<file path="config.mk">
export PLATFORM = ihp-sg13g2
export DESIGN_NAME = lsu_mem_ctrl
export DESIGN_NICKNAME = d
export VERILOG_FILES = /design/src/rtl/lsu_mem_ctrl.sv
export SDC_FILE = /design/constraint.sdc
export NUM_CORES = 1
export LEC_CHECK = 0
export ABC_AREA = 1
export BUFFER_PORTS_ARGS = -buffer_cell sg13g2_buf_2
export CAP_MARGIN = 10
export CELL_PAD_IN_SITES_DETAIL_PLACEMENT = 0
export CELL_PAD_IN_SITES_GLOBAL_PLACEMENT = 1
export CORE_UTILIZATION = 38
export CTS_CLUSTER_SIZE = 5
export DETAILED_ROUTE_END_ITERATION = 8
export GPL_TIMING_DRIVEN = 0
export PLACE_DENSITY_LB_ADDON = 0.08
export SLEW_MARGIN = 20
export SYNTH_ARGS = -nofsm -noshare
export SYNTH_HDL_FRONTEND = slang
export SYNTH_SLANG_ARGS = --single-unit
</file>
<file path="constraint.sdc">
create_clock -name clk -period 1.5 [get_ports clk]
set_input_delay 0.075 -clock clk [delete_from_list [all_inputs] [get_ports clk]]
set_output_delay 0.075 -clock clk [all_outputs]
set_load 0.01 [all_outputs]
</file>
<file path="src/rtl/lsu_mem_ctrl.sv">
// rtl/lsu_mem_ctrl.sv - MEM-stage load/store initiator with read-modify-write for byte/half stores
module lsu_mem_ctrl #(
    parameter int DATA_W        = 32,
    parameter bit MISALIGN_TRAP = 1'b1
) (
    input  logic              clk,
    input  logic              rstn,
    input  logic              req_valid,
    input  logic              req_we,
    input  logic [2:0]        funct3,
    input  logic [DATA_W-1:0] addr,
    input  logic [DATA_W-1:0] wdata,
    input  logic [DATA_W-1:0] mem_rdata,
    output logic [DATA_W-1:0] mem_addr,
    output logic [DATA_W-1:0] mem_wdata,
    output logic              mem_read_en,
    output logic              mem_write_en,
    output logic [DATA_W-1:0] load_data,
    output logic              stall,
    output logic              misalign
);

    typedef enum logic [0:0] {
        IDLE   = 1'b0,
        RMW_WR = 1'b1
    } state_t;

    state_t            state;
    state_t            state_nxt;
    logic [DATA_W-1:0] rmw_buf;
    logic [DATA_W-1:0] rmw_addr;

    logic              is_byte;
    logic              is_half;
    logic              is_word;
    logic              illegal;
    logic              unaligned;
    logic              go;
    logic [1:0]        off;
    logic [4:0]        shift;
    logic [DATA_W-1:0] word_addr;
    logic [DATA_W-1:0] lane_data;
    logic [DATA_W-1:0] lane_mask;
    logic [DATA_W-1:0] merged;
    logic [DATA_W-1:0] ext_data;
    logic              sgn;

    // Decode width, legality, alignment and the byte lane; build load extension and store merge
    always_comb begin
        is_byte   = (funct3[1:0] == 2'b00);
        is_half   = (funct3[1:0] == 2'b01);
        is_word   = (funct3[1:0] == 2'b10);
        // Loads: 011/110/111 are undefined; stores only have SB/SH/SW
        illegal   = req_we ? (funct3[2] || funct3[1:0] == 2'b11)
                           : (funct3[1:0] == 2'b11 || funct3 == 3'b110);
        unaligned = (is_word && addr[1:0] != 2'b00) || (is_half && addr[0]);
        // Forcing offending low bits to zero keeps the non-trapping variant usable
        if (is_word)
            off = 2'b00;
        else if (is_half)
            off = {addr[1], 1'b0};
        else
            off = addr[1:0];
        shift     = {off, 3'b000};
        word_addr = {addr[DATA_W-1:2], 2'b00};
        lane_data = mem_rdata >> shift;
        sgn       = 1'b0;
        ext_data  = mem_rdata;
        if (is_byte) begin
            sgn      = ~funct3[2] & lane_data[7];
            ext_data = {{(DATA_W-8){sgn}}, lane_data[7:0]};
        end else if (is_half) begin
            sgn      = ~funct3[2] & lane_data[15];
            ext_data = {{(DATA_W-16){sgn}}, lane_data[15:0]};
        end
        lane_mask = is_byte ? (DATA_W'(8'hFF) << shift) : (DATA_W'(16'hFFFF) << shift);
        merged    = (mem_rdata & ~lane_mask) | ((wdata << shift) & lane_mask);
        go        = req_valid && !illegal && !(MISALIGN_TRAP && unaligned);
    end

    // State register and RMW capture of the merged word at the end of the read cycle
    always_ff @(posedge clk or negedge rstn) begin
        if (!rstn) begin
            state    <= IDLE;
            rmw_buf  <= '0;
            rmw_addr <= '0;
        end else begin
            state <= state_nxt;
            if (state == IDLE && state_nxt == RMW_WR) begin
                rmw_buf  <= merged;
                rmw_addr <= word_addr;
            end
        end
    end

    // Next-state and memory/pipeline outputs; everything held at zero while in reset
    always_comb begin
        state_nxt    = state;
        mem_addr     = '0;
        mem_wdata    = '0;
        mem_read_en  = 1'b0;
        mem_write_en = 1'b0;
        load_data    = '0;
        stall        = 1'b0;
        misalign     = 1'b0;
        case (state)
            IDLE: begin
                mem_addr = word_addr;
                if (req_valid)
                    misalign = illegal || unaligned;
                if (go) begin
                    if (!req_we) begin
                        mem_read_en = 1'b1;
                        load_data   = ext_data;
                    end else if (is_word) begin
                        mem_write_en = 1'b1;
                        mem_wdata    = wdata;
                    end else begin
                        mem_read_en = 1'b1;
                        stall       = 1'b1;
                        state_nxt   = RMW_WR;
                    end
                end
            end
            RMW_WR: begin
                // The still-presented instruction is ignored; only the captured word is written
                mem_write_en = 1'b1;
                mem_addr     = rmw_addr;
                mem_wdata    = rmw_buf;
                state_nxt    = IDLE;
            end
            default: state_nxt = IDLE;
        endcase
        if (!rstn) begin
            mem_addr     = '0;
            mem_wdata    = '0;
            mem_read_en  = 1'b0;
            mem_write_en = 1'b0;
            load_data    = '0;
            stall        = 1'b0;
            misalign     = 1'b0;
        end
    end

endmodule

</file>
======== After elaboration in Yosys (flattened, before gate mapping) ========
Index checks and enable logic that the tools add are counted.
storage, ports and cells
  register bits after elaboration ......... 63
  input port bits ......................... 103
  output and inout port bits .............. 100
  logic and storage cells ................. 67
operators by class
  equal/unequal tests ..................... 4
  shift operators ......................... 4
  mux-type cells .......................... 35
  bitwise logic cells ..................... 8
  reductions and logical operators ........ 13
operator list
  cell                                                                    number
  32-bit 2-to-1 mux                                                       12
  32-bit case mux with 2 select lines                                     2
  32-bit AND                                                              2
  32-bit inverter                                                         1
  32-bit bitwise OR                                                       1
  16-bit by 5-bit left shift with 32-bit output (first input constant)    1
  32-bit by 5-bit left shift with 32-bit output                           1
  8-bit by 5-bit left shift with 32-bit output (first input constant)     1
  32-bit by 5-bit right shift with 16-bit output                          1
  1-bit 2-to-1 mux                                                        18
  1-bit logical AND                                                       5
  2-bit equality test (second input constant)                             2
  1-bit logical OR                                                        4
  1-bit case mux with 2 select lines                                      2
  3-bit equality test (second input constant)                             1
  1-bit AND                                                               2
  2-bit by 1-bit equality test with 1-bit output (second input constant)  1
  1-bit logical NOT                                                       2
  2-bit logical NOT                                                       1
  2-bit 2-to-1 mux                                                        1
  1-bit inverter                                                          2
  2-bit nonzero test                                                      1

======== Depth between registers and ports, before layout ========
  depth after elaboration ................. 11
  mapped depth ............................ 14

======== Worst setup path after synthesis ========
No wires, ideal clock.
  kind .................................... input to output
  start point ............................. input port funct3[1]
  end point ............................... output port mem_wdata[22]
  arrival ................................. 1.024 ns
  data required time ...................... 1.425 ns
  setup slack ............................. 0.401 ns
  stages on the path ...................... 11
  path buffers ............................ 3
  path through ............................ buf_16 > inv_16 > buf_8 > nand2_2 > a22oi_1 > nand2_2 > nor2_2 > nand2_1 > a21oi_2 > buf_8 > and2_1
between the ends
  cells in the longest elaborated chain, start to end .. 9
  elaborated cells between the ends (all ways) .. 19
  classes of those cells .................. 4 x eq/ne; 6 x mux; 9 x reduce/logical
RTL lines
  what                                                        RTL line  RTL
  start, declared                                             10        input logic [2:0] funct3,
  3-bit equality test or 2-bit equality test (tied branches)  55, 54
  1-bit logical OR (on tied branches)                         55, 54
  1-bit 2-to-1 mux                                            54        illegal = req_we ? (funct3[2] || funct3[1:0] == 2'b11)
  1-bit logical NOT                                           78        go = req_valid && !illegal && !(MISALIGN_TRAP && unaligned);
  1-bit logical AND (2 in series)                             78
  32-bit 2-to-1 mux (*)                                       111       if (go) begin
  32-bit case mux with 2 select lines (*)                     106       case (state)
  32-bit 2-to-1 mux (*)                                       134       if (!rstn) begin
  end, declared                                               15        output logic [DATA_W-1:0] mem_wdata,
Mark *: on every way between the ends. The rest lies on a longest branch, timed or not.

======== Final worst setup path ========
  start point ............................. input port funct3[1]
  end point ............................... output port load_data[17]
between the ends
  cells in the longest elaborated chain, start to end .. 11
  elaborated cells between the ends (all ways) .. 26
  classes of those cells .................. 4 x eq/ne; 1 x shift; 9 x mux; 2 x bitwise; 10 x reduce/logical
RTL lines
  what                                            RTL line  RTL
  2-bit by 1-bit equality test with 1-bit output  51        is_half = (funct3[1:0] == 2'b01);
  1-bit 2-to-1 mux                                60        else if (is_half)
  2-bit 2-to-1 mux                                58        if (is_word)
  32-bit by 5-bit right shift with 16-bit output  66        lane_data = mem_rdata >> shift;
  1-bit AND                                       73        sgn = ~funct3[2] & lane_data[15];
  32-bit 2-to-1 mux                               72        end else if (is_half) begin
  32-bit 2-to-1 mux                               69        if (is_byte) begin
  32-bit 2-to-1 mux                               112       if (!req_we) begin
  32-bit 2-to-1 mux (*)                           111
  32-bit 2-to-1 mux (*)                           106
  32-bit 2-to-1 mux (*)                           134
  end, declared                                   18        output logic [DATA_W-1:0] load_data,
Marked as above.

==> results.yml <==
outcome:
  status: "finished, violations left"
  violations: "fanout limit"
pwr:
  power_w: 0.00637
  leakagePower_nw: 697
  ir_worst_vdd_v: 0.0110
  powerDensity_nw_per_um2: 459
timing:
  fanout_violations: 1
  report.final.slew_viol_count: 0
  fmax_mhz: 684
  rsz0062_at_grt: "true"
  fin_crit_sh_pct: 97.5
  whs_ns: 0.00105
  period_minus_slack_ns: 1.46
  hold_viol: 0
  setup_violations: 0
  fin_skew_ns: 0.00335
  worst_slew_pin_slew_ns: 0.279
  setup_ws_ns: 0.0381
  relSlewSlack_pct: 88.9
clocking:
  cts_sinks: 63
  cts_buffers: 17
  cts_buffer_depth: 2
  clkTransAtPathRegs_ns: 0.03
  htreeDepth: 4
  tritoncts: "built"
  ctsRootBufferMaster: "buf_8"
  insertion_delay_ns: 0.29
floorplan:
  num_io_pins: 203
  rows: 40
  die_y_um: 191
  nWellTaps: 0
  die_area_sq_um: 36500
  initial_core_util_pct: 39.4
  core_sq_um: 23500
  dieWidth_um: 191
finish:
  antenna_cells: 0
  fin_nets: 1233
  fin_util_pct: 59.0
  area_delta_synth_final_pct: 49.8
  drive_above_1_share_pct: 30.1
  fill_cells: 1419
  final_cell_mix: "buf_2 (218), nand2_1 (176), o21ai_1 (143), buf_1 (120), inv_1 (73)"
  final_common_cell: "buf_2"
synth:
  synth_xor_area_share_pct: 0
  synth_comb_area_leader: "simple AND/OR/NAND/NOR gates"
  synthMuxAreaShare_pct: 4.31
  synth_cell_types: 26
  syn-mean-instance-area_sq_um: 12.3
  yosysWarningCount: 1
  synth-seq-cells: 63
  postSynthCellCount: 752
  syn_area_sq_um: 9260
  ys_seq_area_share_pct: 33.3
  synth_simple_gate_area_share_pct: 25.3
  synth_compound_area_share_pct: 23.4
placement:
  dpl_worst_slack_ns: -0.926
  portBuffers: 199
  place_hpwl_um: 25900
  place.gp.congestion: 0.596
setup_path:
  worstPathMaxFanout: 8
  worstPathArrival_ns: 1.39
  worstSetupEndpointType: "output port"
  start_kind: "input pin"
  required_ns: 1.42
  path_class: "in -> out"
route:
  drtAntennaViolNets: 0
  drt_wl_total_um: 32100
  dr.pass1.iters: 5
  first_iter_violations: 377
  vias: 6430
  wl_per_cell_um: 28.4
  viasPerCell: 5.70
  drc: 0
global_route:
  grt_pass1_wl_um: 47300
  use_metal2_pct: 28.9
  antenna_found_initial: 0
  grt_usage_pct: 11.5
  grtUsagemetal3_pct: 18.2
  grt_pass1_vias: 6513
  grt_max_degree: 17
  grtUsagemetal4_pct: 0.159
  grt_overflow: 0
  top_usage_layer: "Metal2"
job:
  drv_cap: 0
min_path:
  worst_hold_path_type: "in -> async"
flip-flops by register name, summed over array words and instances, names as in the netlist:
| name | cells |
|---|---|
| state | 1 |
| rmw_buf | 32 |
| rmw_addr | 30 |
cell families after synthesis:
group           Yosys count
compound gates          230
flops                    63
buf+inv                 140
other cells               1
mux                      22
simple gates            296
synth_stat cells:
cell / number / area (sq um)
nand2_2: 5 / 54.4
mux2_1: 22 / 399
inv_2: 4 / 29.0
nor2b_1: 18 / 163
a21oi_1: 71 / 644
nor3_1: 13 / 118
nand2_1: 179 / 1300
a22oi_1: 3 / 32.5
nor2_1: 25 / 181
inv_16: 1 / 34.5
buf_1: 24 / 174
nor2_2: 6 / 65.3
and2_1: 32 / 290
buf_2: 10 / 90.7
nand3_1: 15 / 136
o21ai_1: 143 / 1300
buf_16: 2 / 90.7
inv_4: 1 / 10.9
tielo: 1 / 7.26
buf_8: 11 / 259
dfrbpq_1: 63 / 3090
a21oi_2: 13 / 189
nand2b_1: 2 / 18.1
buf_4: 11 / 160
nand4_1: 1 / 10.9
inv_1: 76 / 414
critical path, stage by stage:
cell     delay [ns]
buf_16         0.06
buf_16         0.07
inv_16         0.03
nor2_2         0.04
buf_2          0.09
nor2_2         0.07
inv_2          0.06
buf_8          0.08
buf_16         0.07
nand3_1        0.05
nand2_2        0.07
nor3_2         0.14
buf_8          0.12
buf_1          0.07
buf_1          0.08
nor2b_1        0.05
a21oi_2        0.07
buf_2          0.10
cell type report:
| class | instances | area, sq um | area share, % |
|---|---|---|---|
| sequential | 63 | 3090 | 22.3 |
| inverter | 82 | 499 | 3.60 |
| timing repair buffer | 363 | 3730 | 26.9 |
| clock buffer | 17 | 749 | 5.40 |
| multi-input combinational | 548 | 5010 | 36.1 |
| tie | 2 | 14.5 | 0.105 |
| buffer | 53 | 767 | 5.53 |
| clock inverter | 1 | 5.44 | 0.0393 |
layer usage:
layer | part of all wire (%) | vias to the layer above | wire length (um)
Metal1 | - | 3244 | -
Metal2 | 51 | 2986 | 16500
Metal3 | 44 | 198 | 14100
Metal4 | 4.7 | 2 | 1500
Metal5 | 0.037 | - | 12
worst paths after layout:
kind	from	to	slack [ns]	cells past startpoint
worst min-delay path	rstn	rmw_buf[19]	0.001	1
max in group asynchronous	rstn	rmw_buf[0]	0.94	3
worst max register to register	state	rmw_buf[22]	0.15	8
worst min register to register	rmw_buf[1]	rmw_buf[1]	0.29	2
min in group clk	wdata[1]	rmw_buf[17]	0.02	3
worst max-delay path	funct3[1]	load_data[17]	0.04	18
repair_timing:
| action | 4_1_cts | 5_1_grt |
|---|---|---|
| gates resized for setup | 81 | 39 |
| endpoints found under the hold margin | 30 | 0 |
| pin swaps | 11 | 15 |
| setup buffers | 51 | 31 |
| hold buffers | 30 | 0 |
| setup endpoints to repair | 158 | 89 |
power by group:
part	total (W)	internal (W)	switching, W
clock network	0.00221	0.00159	0.000619
logic	0.00117	0.000549	0.000617
registers	0.00299	0.00285	0.000135
through the flow:
| step | area, sq um | setup TNS [ns] | cells |
|---|---|---|---|
| finish | 13900 | 0 | 1129 |
| global placement | 11100 | -33.76 | 952 |
| global route | 13900 | -0.745 | 1129 |
| CTS | 13500 | -0.000477 | 1112 |
| detailed placement | 11500 | -79.13 | 1016 |
| floorplan | 9260 | 0 | 753 |
Note: power is estimated with default switching activity, not from simulation.
